--- config.mk ---
export PLATFORM = ihp-sg13g2
export DESIGN_NAME = id_ex_stage_flat
export DESIGN_NICKNAME = d
export VERILOG_FILES = /design/src/rtl/id_ex_stage_if.sv /design/src/rtl/id_ex_stage.sv /design/src/flat_wrapper.sv
export SDC_FILE = /design/constraint.sdc
export NUM_CORES = 1
export LEC_CHECK = 0
export BUFFER_PORTS_ARGS = -buffer_cell sg13g2_buf_2
export CAP_MARGIN = 5
export CORE_UTILIZATION = 30
export CTS_CLUSTER_SIZE = 8
export DETAILED_ROUTE_END_ITERATION = 16
export RECOVER_POWER = 25
export SYNTH_ARGS = -nofsm -noshare
export SYNTH_HDL_FRONTEND = slang
export SYNTH_SLANG_ARGS = --single-unit
--- constraint.sdc ---
create_clock -name clk -period 8 [get_ports clk]
set_input_delay 1.6 -clock clk [delete_from_list [all_inputs] [get_ports clk]]
set_output_delay 1.6 -clock clk [all_outputs]
set_load 0.1 [all_outputs]
--- src/rtl/id_ex_stage_if.sv ---
// Decode-to-execute bus: instruction and operands in, hazard/forwarding
// inputs, and the latched ALU operation and stage controls out.
interface id_ex_stage_if;
  logic        in_valid;
  logic [31:0] instr;
  logic [31:0] rs_data;
  logic [31:0] rt_data;
  logic        flush;
  logic        exmem_regwrite;
  logic [4:0]  exmem_rd;
  logic [31:0] exmem_y;
  logic        memwb_regwrite;
  logic [4:0]  memwb_rd;
  logic [31:0] memwb_wdata;
  logic        stall_out;
  logic        out_valid;
  logic [2:0]  alu_s;
  logic [31:0] alu_a;
  logic [31:0] alu_b;
  logic [4:0]  dest;
  logic        regwrite;
  logic        memread;
  logic        memwrite;
  logic [31:0] store_data;
  logic        is_beq;
  logic        illegal;

  modport master (
    output in_valid, instr, rs_data, rt_data, flush,
           exmem_regwrite, exmem_rd, exmem_y,
           memwb_regwrite, memwb_rd, memwb_wdata,
    input  stall_out, out_valid, alu_s, alu_a, alu_b, dest,
           regwrite, memread, memwrite, store_data, is_beq, illegal
  );

  modport slave (
    input  in_valid, instr, rs_data, rt_data, flush,
           exmem_regwrite, exmem_rd, exmem_y,
           memwb_regwrite, memwb_rd, memwb_wdata,
    output stall_out, out_valid, alu_s, alu_a, alu_b, dest,
           regwrite, memread, memwrite, store_data, is_beq, illegal
  );
endinterface

--- src/rtl/id_ex_stage.sv ---
// MIPS ID/EX pipeline stage: decode, load-use stall detection, ID/EX
// register and EX-side operand forwarding from EX/MEM and MEM/WB.
module id_ex_stage (
  input  logic         clk,
  input  logic         rst,
  id_ex_stage_if.slave bus
);

  localparam logic [2:0] ALU_ADD = 3'd0;
  localparam logic [2:0] ALU_SUB = 3'd1;
  localparam logic [2:0] ALU_AND = 3'd2;
  localparam logic [2:0] ALU_OR  = 3'd3;
  localparam logic [2:0] ALU_XOR = 3'd4;
  localparam logic [2:0] ALU_NOR = 3'd5;
  localparam logic [2:0] ALU_SLT = 3'd6;

  localparam logic [5:0] OP_RTYPE = 6'h00;
  localparam logic [5:0] OP_BEQ   = 6'h04;
  localparam logic [5:0] OP_ADDI  = 6'h08;
  localparam logic [5:0] OP_SLTI  = 6'h0A;
  localparam logic [5:0] OP_ANDI  = 6'h0C;
  localparam logic [5:0] OP_ORI   = 6'h0D;
  localparam logic [5:0] OP_XORI  = 6'h0E;
  localparam logic [5:0] OP_LW    = 6'h23;
  localparam logic [5:0] OP_SW    = 6'h2B;

  localparam logic [5:0] FN_ADD = 6'h20;
  localparam logic [5:0] FN_SUB = 6'h22;
  localparam logic [5:0] FN_AND = 6'h24;
  localparam logic [5:0] FN_OR  = 6'h25;
  localparam logic [5:0] FN_XOR = 6'h26;
  localparam logic [5:0] FN_NOR = 6'h27;
  localparam logic [5:0] FN_SLT = 6'h2A;

  // EX/MEM wins over MEM/WB; register 0 is never forwarded.
  function automatic logic [31:0] fwd_sel(
    input logic [4:0]  idx,
    input logic [31:0] latched,
    input logic        erw,
    input logic [4:0]  erd,
    input logic [31:0] ey,
    input logic        mrw,
    input logic [4:0]  mrd,
    input logic [31:0] mwd
  );
    logic [31:0] val;
    if (erw && (erd != 5'd0) && (erd == idx)) begin
      val = ey;
    end else if (mrw && (mrd != 5'd0) && (mrd == idx)) begin
      val = mwd;
    end else begin
      val = latched;
    end
    return val;
  endfunction

  logic [5:0]  op_s;
  logic [5:0]  funct_s;
  logic [4:0]  rs_idx_s;
  logic [4:0]  rt_idx_s;
  logic [4:0]  rd_idx_s;
  logic        dec_ok_s;
  logic [2:0]  dec_alu_s;
  logic [4:0]  dec_dest_s;
  logic        dec_rw_s;
  logic        dec_mr_s;
  logic        dec_mw_s;
  logic        dec_beq_s;
  logic        dec_use_imm_s;
  logic        dec_sext_s;
  logic        dec_reads_rt_s;
  logic [31:0] imm_s;
  logic        load_use_s;
  logic        stall_s;
  logic        take_s;
  logic        bad_s;
  logic [31:0] fwd_rs_s;
  logic [31:0] fwd_rt_s;

  logic        valid_r;
  logic        illegal_r;
  logic        regwrite_r;
  logic        memread_r;
  logic        memwrite_r;
  logic        is_beq_r;
  logic [2:0]  alu_r;
  logic [4:0]  dest_r;
  logic [4:0]  rs_idx_r;
  logic [4:0]  rt_idx_r;
  logic [31:0] rs_data_r;
  logic [31:0] rt_data_r;
  logic [31:0] imm_r;
  logic        use_imm_r;

  assign op_s     = bus.instr[31:26];
  assign rs_idx_s = bus.instr[25:21];
  assign rt_idx_s = bus.instr[20:16];
  assign rd_idx_s = bus.instr[15:11];
  assign funct_s  = bus.instr[5:0];

  // Instruction decode into ALU op, destination and stage controls.
  always_comb begin
    dec_ok_s       = 1'b0;
    dec_alu_s      = ALU_ADD;
    dec_dest_s     = 5'd0;
    dec_rw_s       = 1'b0;
    dec_mr_s       = 1'b0;
    dec_mw_s       = 1'b0;
    dec_beq_s      = 1'b0;
    dec_use_imm_s  = 1'b1;
    dec_sext_s     = 1'b1;
    dec_reads_rt_s = 1'b0;
    case (op_s)
      OP_RTYPE: begin
        dec_use_imm_s  = 1'b0;
        dec_reads_rt_s = 1'b1;
        dec_dest_s     = rd_idx_s;
        dec_rw_s       = 1'b1;
        dec_ok_s       = 1'b1;
        case (funct_s)
          FN_ADD:  dec_alu_s = ALU_ADD;
          FN_SUB:  dec_alu_s = ALU_SUB;
          FN_AND:  dec_alu_s = ALU_AND;
          FN_OR:   dec_alu_s = ALU_OR;
          FN_XOR:  dec_alu_s = ALU_XOR;
          FN_NOR:  dec_alu_s = ALU_NOR;
          FN_SLT:  dec_alu_s = ALU_SLT;
          default: begin
            dec_ok_s = 1'b0;
            dec_rw_s = 1'b0;
          end
        endcase
      end
      OP_ADDI: begin
        dec_ok_s = 1'b1; dec_alu_s = ALU_ADD; dec_dest_s = rt_idx_s; dec_rw_s = 1'b1;
      end
      OP_SLTI: begin
        dec_ok_s = 1'b1; dec_alu_s = ALU_SLT; dec_dest_s = rt_idx_s; dec_rw_s = 1'b1;
      end
      OP_ANDI: begin
        dec_ok_s = 1'b1; dec_alu_s = ALU_AND; dec_dest_s = rt_idx_s; dec_rw_s = 1'b1;
        dec_sext_s = 1'b0;
      end
      OP_ORI: begin
        dec_ok_s = 1'b1; dec_alu_s = ALU_OR; dec_dest_s = rt_idx_s; dec_rw_s = 1'b1;
        dec_sext_s = 1'b0;
      end
      OP_XORI: begin
        dec_ok_s = 1'b1; dec_alu_s = ALU_XOR; dec_dest_s = rt_idx_s; dec_rw_s = 1'b1;
        dec_sext_s = 1'b0;
      end
      OP_LW: begin
        dec_ok_s = 1'b1; dec_alu_s = ALU_ADD; dec_dest_s = rt_idx_s; dec_rw_s = 1'b1;
        dec_mr_s = 1'b1;
      end
      OP_SW: begin
        dec_ok_s = 1'b1; dec_alu_s = ALU_ADD; dec_mw_s = 1'b1; dec_reads_rt_s = 1'b1;
      end
      OP_BEQ: begin
        dec_ok_s = 1'b1; dec_alu_s = ALU_SUB; dec_beq_s = 1'b1; dec_use_imm_s = 1'b0;
        dec_reads_rt_s = 1'b1;
      end
      default: begin
        dec_ok_s = 1'b0;
      end
    endcase
  end

  // Immediate extension, hazard detection and latch-source selection.
  always_comb begin
    if (dec_sext_s) begin
      imm_s = {{16{bus.instr[15]}}, bus.instr[15:0]};
    end else begin
      imm_s = {16'h0000, bus.instr[15:0]};
    end
    load_use_s = valid_r && memread_r && (dest_r != 5'd0) && bus.in_valid &&
                 ((rs_idx_s == dest_r) || (dec_reads_rt_s && (rt_idx_s == dest_r)));
    stall_s = !rst && !bus.flush && load_use_s;
    take_s  = bus.in_valid && !bus.flush && !stall_s && dec_ok_s;
    bad_s   = bus.in_valid && !bus.flush && !stall_s && !dec_ok_s;
  end

  // ID/EX pipeline register; anything not taken becomes a bubble.
  always_ff @(posedge clk or posedge rst) begin
    if (rst) begin
      valid_r    <= 1'b0;
      illegal_r  <= 1'b0;
      regwrite_r <= 1'b0;
      memread_r  <= 1'b0;
      memwrite_r <= 1'b0;
      is_beq_r   <= 1'b0;
      alu_r      <= ALU_ADD;
      dest_r     <= 5'd0;
      rs_idx_r   <= 5'd0;
      rt_idx_r   <= 5'd0;
      rs_data_r  <= 32'h0000_0000;
      rt_data_r  <= 32'h0000_0000;
      imm_r      <= 32'h0000_0000;
      use_imm_r  <= 1'b0;
    end else begin
      rs_idx_r  <= rs_idx_s;
      rt_idx_r  <= rt_idx_s;
      rs_data_r <= bus.rs_data;
      rt_data_r <= bus.rt_data;
      imm_r     <= imm_s;
      use_imm_r <= dec_use_imm_s;
      if (take_s) begin
        valid_r    <= 1'b1;
        illegal_r  <= 1'b0;
        regwrite_r <= dec_rw_s && (dec_dest_s != 5'd0);
        memread_r  <= dec_mr_s;
        memwrite_r <= dec_mw_s;
        is_beq_r   <= dec_beq_s;
        alu_r      <= dec_alu_s;
        dest_r     <= dec_dest_s;
      end else begin
        valid_r    <= 1'b0;
        illegal_r  <= bad_s;
        regwrite_r <= 1'b0;
        memread_r  <= 1'b0;
        memwrite_r <= 1'b0;
        is_beq_r   <= 1'b0;
        alu_r      <= ALU_ADD;
        dest_r     <= 5'd0;
      end
    end
  end

  // EX-side operand forwarding on the latched register indices.
  always_comb begin
    fwd_rs_s = fwd_sel(rs_idx_r, rs_data_r, bus.exmem_regwrite, bus.exmem_rd, bus.exmem_y,
                       bus.memwb_regwrite, bus.memwb_rd, bus.memwb_wdata);
    fwd_rt_s = fwd_sel(rt_idx_r, rt_data_r, bus.exmem_regwrite, bus.exmem_rd, bus.exmem_y,
                       bus.memwb_regwrite, bus.memwb_rd, bus.memwb_wdata);
  end

  assign bus.stall_out  = stall_s;
  assign bus.out_valid  = valid_r;
  assign bus.alu_s      = alu_r;
  assign bus.alu_a      = fwd_rs_s;
  assign bus.alu_b      = use_imm_r ? imm_r : fwd_rt_s;
  assign bus.store_data = fwd_rt_s;
  assign bus.dest       = dest_r;
  assign bus.regwrite   = regwrite_r;
  assign bus.memread    = memread_r;
  assign bus.memwrite   = memwrite_r;
  assign bus.is_beq     = is_beq_r;
  assign bus.illegal    = illegal_r;

endmodule

--- src/flat_wrapper.sv ---
// flat-port wrapper written by rule: the top's interface ports become plain ports
module id_ex_stage_flat 
  (clk, rst, bus_in_valid, bus_instr, bus_rs_data, bus_rt_data, bus_flush, bus_exmem_regwrite, bus_exmem_rd, bus_exmem_y, bus_memwb_regwrite, bus_memwb_rd, bus_memwb_wdata, bus_stall_out, bus_out_valid, bus_alu_s, bus_alu_a, bus_alu_b, bus_dest, bus_regwrite, bus_memread, bus_memwrite, bus_store_data, bus_is_beq, bus_illegal);
  id_ex_stage_if bus_i ();
  input  logic clk;
  input  logic rst;
  input wire logic [$bits(bus_i.in_valid)-1:0] bus_in_valid;
  input wire logic [$bits(bus_i.instr)-1:0] bus_instr;
  input wire logic [$bits(bus_i.rs_data)-1:0] bus_rs_data;
  input wire logic [$bits(bus_i.rt_data)-1:0] bus_rt_data;
  input wire logic [$bits(bus_i.flush)-1:0] bus_flush;
  input wire logic [$bits(bus_i.exmem_regwrite)-1:0] bus_exmem_regwrite;
  input wire logic [$bits(bus_i.exmem_rd)-1:0] bus_exmem_rd;
  input wire logic [$bits(bus_i.exmem_y)-1:0] bus_exmem_y;
  input wire logic [$bits(bus_i.memwb_regwrite)-1:0] bus_memwb_regwrite;
  input wire logic [$bits(bus_i.memwb_rd)-1:0] bus_memwb_rd;
  input wire logic [$bits(bus_i.memwb_wdata)-1:0] bus_memwb_wdata;
  output wire logic [$bits(bus_i.stall_out)-1:0] bus_stall_out;
  output wire logic [$bits(bus_i.out_valid)-1:0] bus_out_valid;
  output wire logic [$bits(bus_i.alu_s)-1:0] bus_alu_s;
  output wire logic [$bits(bus_i.alu_a)-1:0] bus_alu_a;
  output wire logic [$bits(bus_i.alu_b)-1:0] bus_alu_b;
  output wire logic [$bits(bus_i.dest)-1:0] bus_dest;
  output wire logic [$bits(bus_i.regwrite)-1:0] bus_regwrite;
  output wire logic [$bits(bus_i.memread)-1:0] bus_memread;
  output wire logic [$bits(bus_i.memwrite)-1:0] bus_memwrite;
  output wire logic [$bits(bus_i.store_data)-1:0] bus_store_data;
  output wire logic [$bits(bus_i.is_beq)-1:0] bus_is_beq;
  output wire logic [$bits(bus_i.illegal)-1:0] bus_illegal;
  assign bus_i.in_valid = bus_in_valid;
  assign bus_i.instr = bus_instr;
  assign bus_i.rs_data = bus_rs_data;
  assign bus_i.rt_data = bus_rt_data;
  assign bus_i.flush = bus_flush;
  assign bus_i.exmem_regwrite = bus_exmem_regwrite;
  assign bus_i.exmem_rd = bus_exmem_rd;
  assign bus_i.exmem_y = bus_exmem_y;
  assign bus_i.memwb_regwrite = bus_memwb_regwrite;
  assign bus_i.memwb_rd = bus_memwb_rd;
  assign bus_i.memwb_wdata = bus_memwb_wdata;
  assign bus_stall_out = bus_i.stall_out;
  assign bus_out_valid = bus_i.out_valid;
  assign bus_alu_s = bus_i.alu_s;
  assign bus_alu_a = bus_i.alu_a;
  assign bus_alu_b = bus_i.alu_b;
  assign bus_dest = bus_i.dest;
  assign bus_regwrite = bus_i.regwrite;
  assign bus_memread = bus_i.memread;
  assign bus_memwrite = bus_i.memwrite;
  assign bus_store_data = bus_i.store_data;
  assign bus_is_beq = bus_i.is_beq;
  assign bus_illegal = bus_i.illegal;
  id_ex_stage u_core (.clk(clk), .rst(rst), .bus(bus_i));
endmodule
==> reports/qor.yml, run 1 <==
r2r_start: "u_core.bus.dest[4]"
synth_seq_area_share: 0.497
synth_top_area_frac: 0.497
port_buffers: 286
ys_types: 31
cts_sinks: 106
layout-drive-gt1-share: 0.331
ys_warn_count: 1
cp_common_cell: "buf_1"
cp_max_fo: 8
viasPerCell: 6.03
skew_ns: 0.00172
worst-r2r-setup-slack_ns: 6.54
period_needed_ns: 5.08
slowest_delay_ns: 0.36
routabilityCongestion: 0.597
cts_setup_buffers: 0
startpoint_type: "primary input"
chipHeight_um: 222
grt_setup_unrepaired: "false"
cts-buffers-inserted: 17
syn-cell-area_sq_um: 10400
antenna_found_initial: 0
remaining_drc_errors: 0
vias: 5354
outcome: "finished, violations left"
synthTopCellsByArea: "dfrbpq_1 (50%), mux2_1 (11%), o21ai_1 (6.1%), a221oi_1 (4.7%), and3_1 (3.9%)"
tapCellCount: 0
finalHoldViolCount: 0
drt_pass1_iterations: 4
rows: 48
htreeDepth: 4
worst_slew_pin_slew_ns: 0.551
grt_start_max_net_pins: 17
setup_viol: 0
whs_endpoint: "u_core.bus.dest[2]"
grt_pass1_vias: 5726
crit_chain: "buf_2, xor2_1, nor4_2, nand4_1, buf_1, buf_1, buf_1, a221oi_1, o21ai_1, buf_2"
relSlewSlack: 0.780
ctsRootBufferMaster: "buf_8"
violations: "fanout limit"
syn_inst: 558
hold_path.startpoint: "u_core.bus.dest[3]"
ios: 287
synth_nets: 734
final_nets: 1060
required_ns: 6.40
end_kind: "primary output"
antenna_cells: 0
min_path_cells: 4
p_leak_nw: 1340
layout_common_cells: "buf_2 (272), dfrbpq_1 (106), buf_1 (81), o21ai_1 (70), mux2_1 (64)"
post-route-period-util: 0.635
clkTransAtPathRegs_ns: 0.03
finalSetupTns_ns: 0
cts_buffer_depth: 2
nFillCells: 2122
synth_area_leader_cell: "dfrbpq_1"
cellPowerDensity_nw_per_um2: 105
area_growth_pct: 31.2
fanout_violations: 1
hold_class: "register to register"
routedWlPerCell_um: 35.4
die_w_um: 222
holdBufCountCts: 0
max_freq_mhz: 197
grt_first_pass_wirelength_um: 44800
core-area_sq_um: 33800
reg2regPathDepth: 6
post_cts_resized: 0
gr-total-overflow: 0
postRouteAntennaNets: 0
synth_seq_cells: 106
drt-total-wl_um: 31400
arrival_ns: 3.48
path_class: "primary input to primary output"
cp_slowest_cell: "nand4_1"
drtIter0Drc: 278
initial_core_util: 0.309
track_usage: 0.0828
peakVddDrop_mv: 1.47
drv_cap: 0
dpl_cell_area_sq_um: 12900
final_common_cell: "buf_2"
insertion_delay_ns: 0.30
report.final.slew_viol_count: 0
dieArea_sq_um: 49100
crit_start: "bus_memwb_rd[2]"
post-dp-hpwl_um: 26600
stdcell_area_sq_um: 13700
syn_avg_cell_area_sq_um: 18.7
r2r_end: "u_core.bus.alu_s[0]"
cts_tree: "built"
==> flip-flops by register name (all words and copies together) (netlist names) <==
register and cells:
u_core.bus.memwrite 1, u_core.bus.out_valid 1, u_core.bus.dest 5, u_core.bus.illegal 1, u_core.bus.regwrite 1, u_core.use_imm_r 1, u_core.rs_idx_r 5, u_core.rt_idx_r 5
u_core.imm_r 17, u_core.bus.memread 1, u_core.bus.is_beq 1, u_core.rt_data_r 32, u_core.bus.alu_s 3, u_core.rs_data_r 32
==> cell usage after synthesis (all sizes together) <==
library cell	instances
or2	1
a22oi	8
xnor2	8
nand3	3
nand4	4
nand2b	12
a21oi	34
a221oi	34
nor4	16
and2	5
xor2	21
inv	38
nor2b	6
dfrbpq	106
o21ai	70
nor3	11
or4	2
and4	1
nor2	4
and3	33
a21o	3
nand2	25
buf	46
or3	3
mux2	64
==> kinds of logic (layout without fill, tap and decap cells) <==
family	after synthesis	count (layout)	synth area share
xor gates and xnor gates	29	29	0.0403
buffers and inverters	84	414	0.0754
DFF	106	106	0.497
muxes	64	64	0.111
and+or+nand+nor	126	126	0.126
AOI/OAI and AO/OA	149	149	0.150
==> where the power goes <==
| group | total (mW) | switching (mW) | internal, mW |
|---|---|---|---|
| logic | 0.254 | 0.183 | 0.0707 |
| registers | 0.729 | 0.00543 | 0.724 |
| clock network | 0.461 | 0.158 | 0.302 |
==> worst max path at each step <==
| stage | endpoint | cells after the start |
|---|---|---|
| floorplan | bus_alu_b[10] | 7 |
| global placement | bus_alu_a[20] | 8 |
| detailed placement | bus_alu_a[12] | 8 |
| CTS | bus_alu_a[12] | 8 |
| global route | bus_alu_a[12] | 8 |
| finish | bus_alu_b[11] | 10 |
==> metal layers <==
| layer | share of wire | global-route usage | routed length (um) |
|---|---|---|---|
| Metal2 | 0.51 | 0.193 | 16100 |
| Metal3 | 0.48 | 0.143 | 15000 |
| Metal4 | 0.011 | 0 | 349 |
| Metal5 | 0 | 0 | 0 |
==> cell type report <==
class	instances	area [sq um]	share of cell area
flip-flops and latches	106	5190	0.379
clock buffers	17	749	0.0547
multi-input cells	368	4460	0.326
inverters	38	207	0.0151
clock inverters	6	32.7	0.00238
repair buffers	353	3060	0.223
==> worst max-delay path, delay by kind of cell <==
kind | cells | cell delay, ns
xor+xnor | 1 | 0.10
simple gates | 2 | 0.52
buf+inv | 5 | 0.88
compound gates | 2 | 0.37
==> stage by stage <==
stage / hold WS, ns / setup WS (ns) / utilization / power (mW) / std cells
floorplan: 0.885 / 3.39 / - / 0.913 / 558
global placement: 0.733 / 2.90 / 0.383 / 0.988 / 865
detailed placement: 0.747 / 2.90 / 0.383 / 0.990 / 865
CTS: 0.755 / 2.89 / 0.406 / 1.45 / 888
global route: 0.853 / 2.77 / 0.405 / 1.49 / 888
finish: 0.759 / 2.92 / 0.405 / 1.44 / 888
(Power assumes the default switching activity.)
==> run 2: changes to the inputs <==
Clock period 8 ns to 4.35 ns, I/O delays scaled along.
==> run 2 against run 1 <==
  * The run still ends with fanout limit unresolved
  * Critical path type unchanged
  * Sequential power is 84% higher
  * Combinational power is 84% higher
  * Wire length is 1.6% higher
  * Design area is 0.19% higher
  * Highest routed layer unchanged
  * First-iteration DRC count is 1.8% lower
  * Power is 84% higher
  * Largest power group unchanged
  * Clock power is 83% higher
  * Flip-flop and latch count stayed put
==> reports/qor.yml, run 2 (same netlist as run 1, synthesis figures left out) <==
vias: 5380
remaining_drc_errors: 0
layout_common_cells: "buf_2 (274), dfrbpq_1 (106), buf_1 (82), o21ai_1 (70), mux2_1 (64)"
worst_slew_pin_slew_ns: 0.649
finalHoldViolCount: 0
setup_viol: 0
peakVddDrop_mv: 3.23
area_growth_pct: 31.4
violations: "fanout limit"
post-dp-hpwl_um: 26900
grt_pass1_vias: 5825
post_cts_resized: 0
cp_slowest_cell: "nand4_1"
insertion_delay_ns: 0.30
max_freq_mhz: 282
track_usage: 0.0842
drtIter0Drc: 273
drt-total-wl_um: 32000
rows: 48
relSlewSlack: 0.741
internal-power_mw: 2.02
final_nets: 1063
drv_cap: 0
total_power_mw: 2.65
core-area_sq_um: 33800
path_class: "primary input to primary output"
routedWlPerCell_um: 35.9
finalSetupTns_ns: 0
tapCellCount: 0
worst-path-buf-inv: 4
holdBufCountCts: 0
top_regs: "u_core.rs_data_r: 32 flops, u_core.rt_data_r: 32 flops, u_core.imm_r: 17 flops"
grt_start_max_net_pins: 17
clockPowerShare: 0.318
chipHeight_um: 222
viasPerCell: 6.04
path_delay_family: "buffers and inverters"
grt_setup_unrepaired: "false"
cts_sinks: 106
htreeDepth: 4
slowest_delay_ns: 0.39
drt_pass1_iterations: 4
clkTransAtPathRegs_ns: 0.03
grt_first_pass_wirelength_um: 45500
port_buffers: 286
post-route-period-util: 0.815
period_needed_ns: 3.55
p_switching_mw: 0.633
layout-drive-gt1-share: 0.332
routabilityCongestion: 0.605
pwr-share-seq: 0.506
die_w_um: 222
startpoint_type: "primary input"
hold_class: "primary input to register"
p_sw_frac: 0.239
skew_ns: 0.00236
cts-buffers-inserted: 17
crit_chain: "buf_2, xor2_1, nor4_1, nand4_1, buf_1, buf_1, mux2_1, mux2_1, buf_2"
antenna_cells: 0
gr-total-overflow: 0
final_common_cell: "buf_2"
ios: 287
outcome: "finished, violations left"
p_leak_nw: 1340
end_kind: "primary output"
cts_tree: "built"
antenna_found_initial: 0
report.final.slew_viol_count: 0
initial_core_util: 0.309
cp_max_fo: 8
cellPowerDensity_nw_per_um2: 193
p_comb_frac: 0.176
cts_buffer_depth: 2
fin_hold_ws_ns: 0.657
fanout_violations: 1
postRouteAntennaNets: 0
cts_setup_buffers: 0
ctsRootBufferMaster: "buf_8"
dieArea_sq_um: 49100
required_ns: 3.48
arrival_ns: 2.68
==> run 2: final timing paths <==
check / startpoint / to / slack, ns / depth (start not counted)
worst max-delay path: bus_memwb_rd[3] / bus_alu_a[19] / 0.80 / 9
min in group asynchronous: rst / u_core.bus.regwrite / 0.92 / 2
worst max register to register: u_core.bus.dest[4] / u_core.bus.is_beq / 2.93 / 7
max in group asynchronous: rst / u_core.rt_data_r[17] / 2.47 / 6
worst min register to register: u_core.bus.out_valid / u_core.bus.out_valid / 0.76 / 6
worst min-delay path: bus_rs_data[29] / u_core.rs_data_r[29] / 0.66 / 1
==> run 2: layout make-up <==
class	instances	area [sq um]
multi-input cells	368	4460
flip-flops and latches	106	5190
inverters	38	207
repair buffers	356	3080
clock inverters	6	32.7
clock buffers	17	749
fillers	2126	20100
==> run 2: routing by layer <==
layer	track usage	vias to the layer above	routed length, um
Metal5	0	-	0
Metal4	0.00268	0	424
Metal3	0.142	97	15000
Metal2	0.197	2528	16600
Metal1	-	2755	-
==> run 2: through the flow <==
stage	std cells	area [sq um]	setup slack [ns]	utilization
after floorplan	558	10400	1.20	-
after global placement	868	13000	0.894	0.384
after detailed placement	868	13000	0.808	0.384
after CTS	891	13700	0.809	0.407
after global routing	891	13700	0.649	0.406
final	891	13700	0.803	0.406
==> run 2: power groups by stage <==
stage | registers (mW) | logic (mW) | clock network (mW)
final | 1.34 | 0.468 | 0.842
after global placement | 1.35 | 0.466 | 0
after detailed placement | 1.35 | 0.468 | 0
after CTS | 1.34 | 0.470 | 0.855
after floorplan | 1.36 | 0.321 | 0
after global routing | 1.34 | 0.492 | 0.889
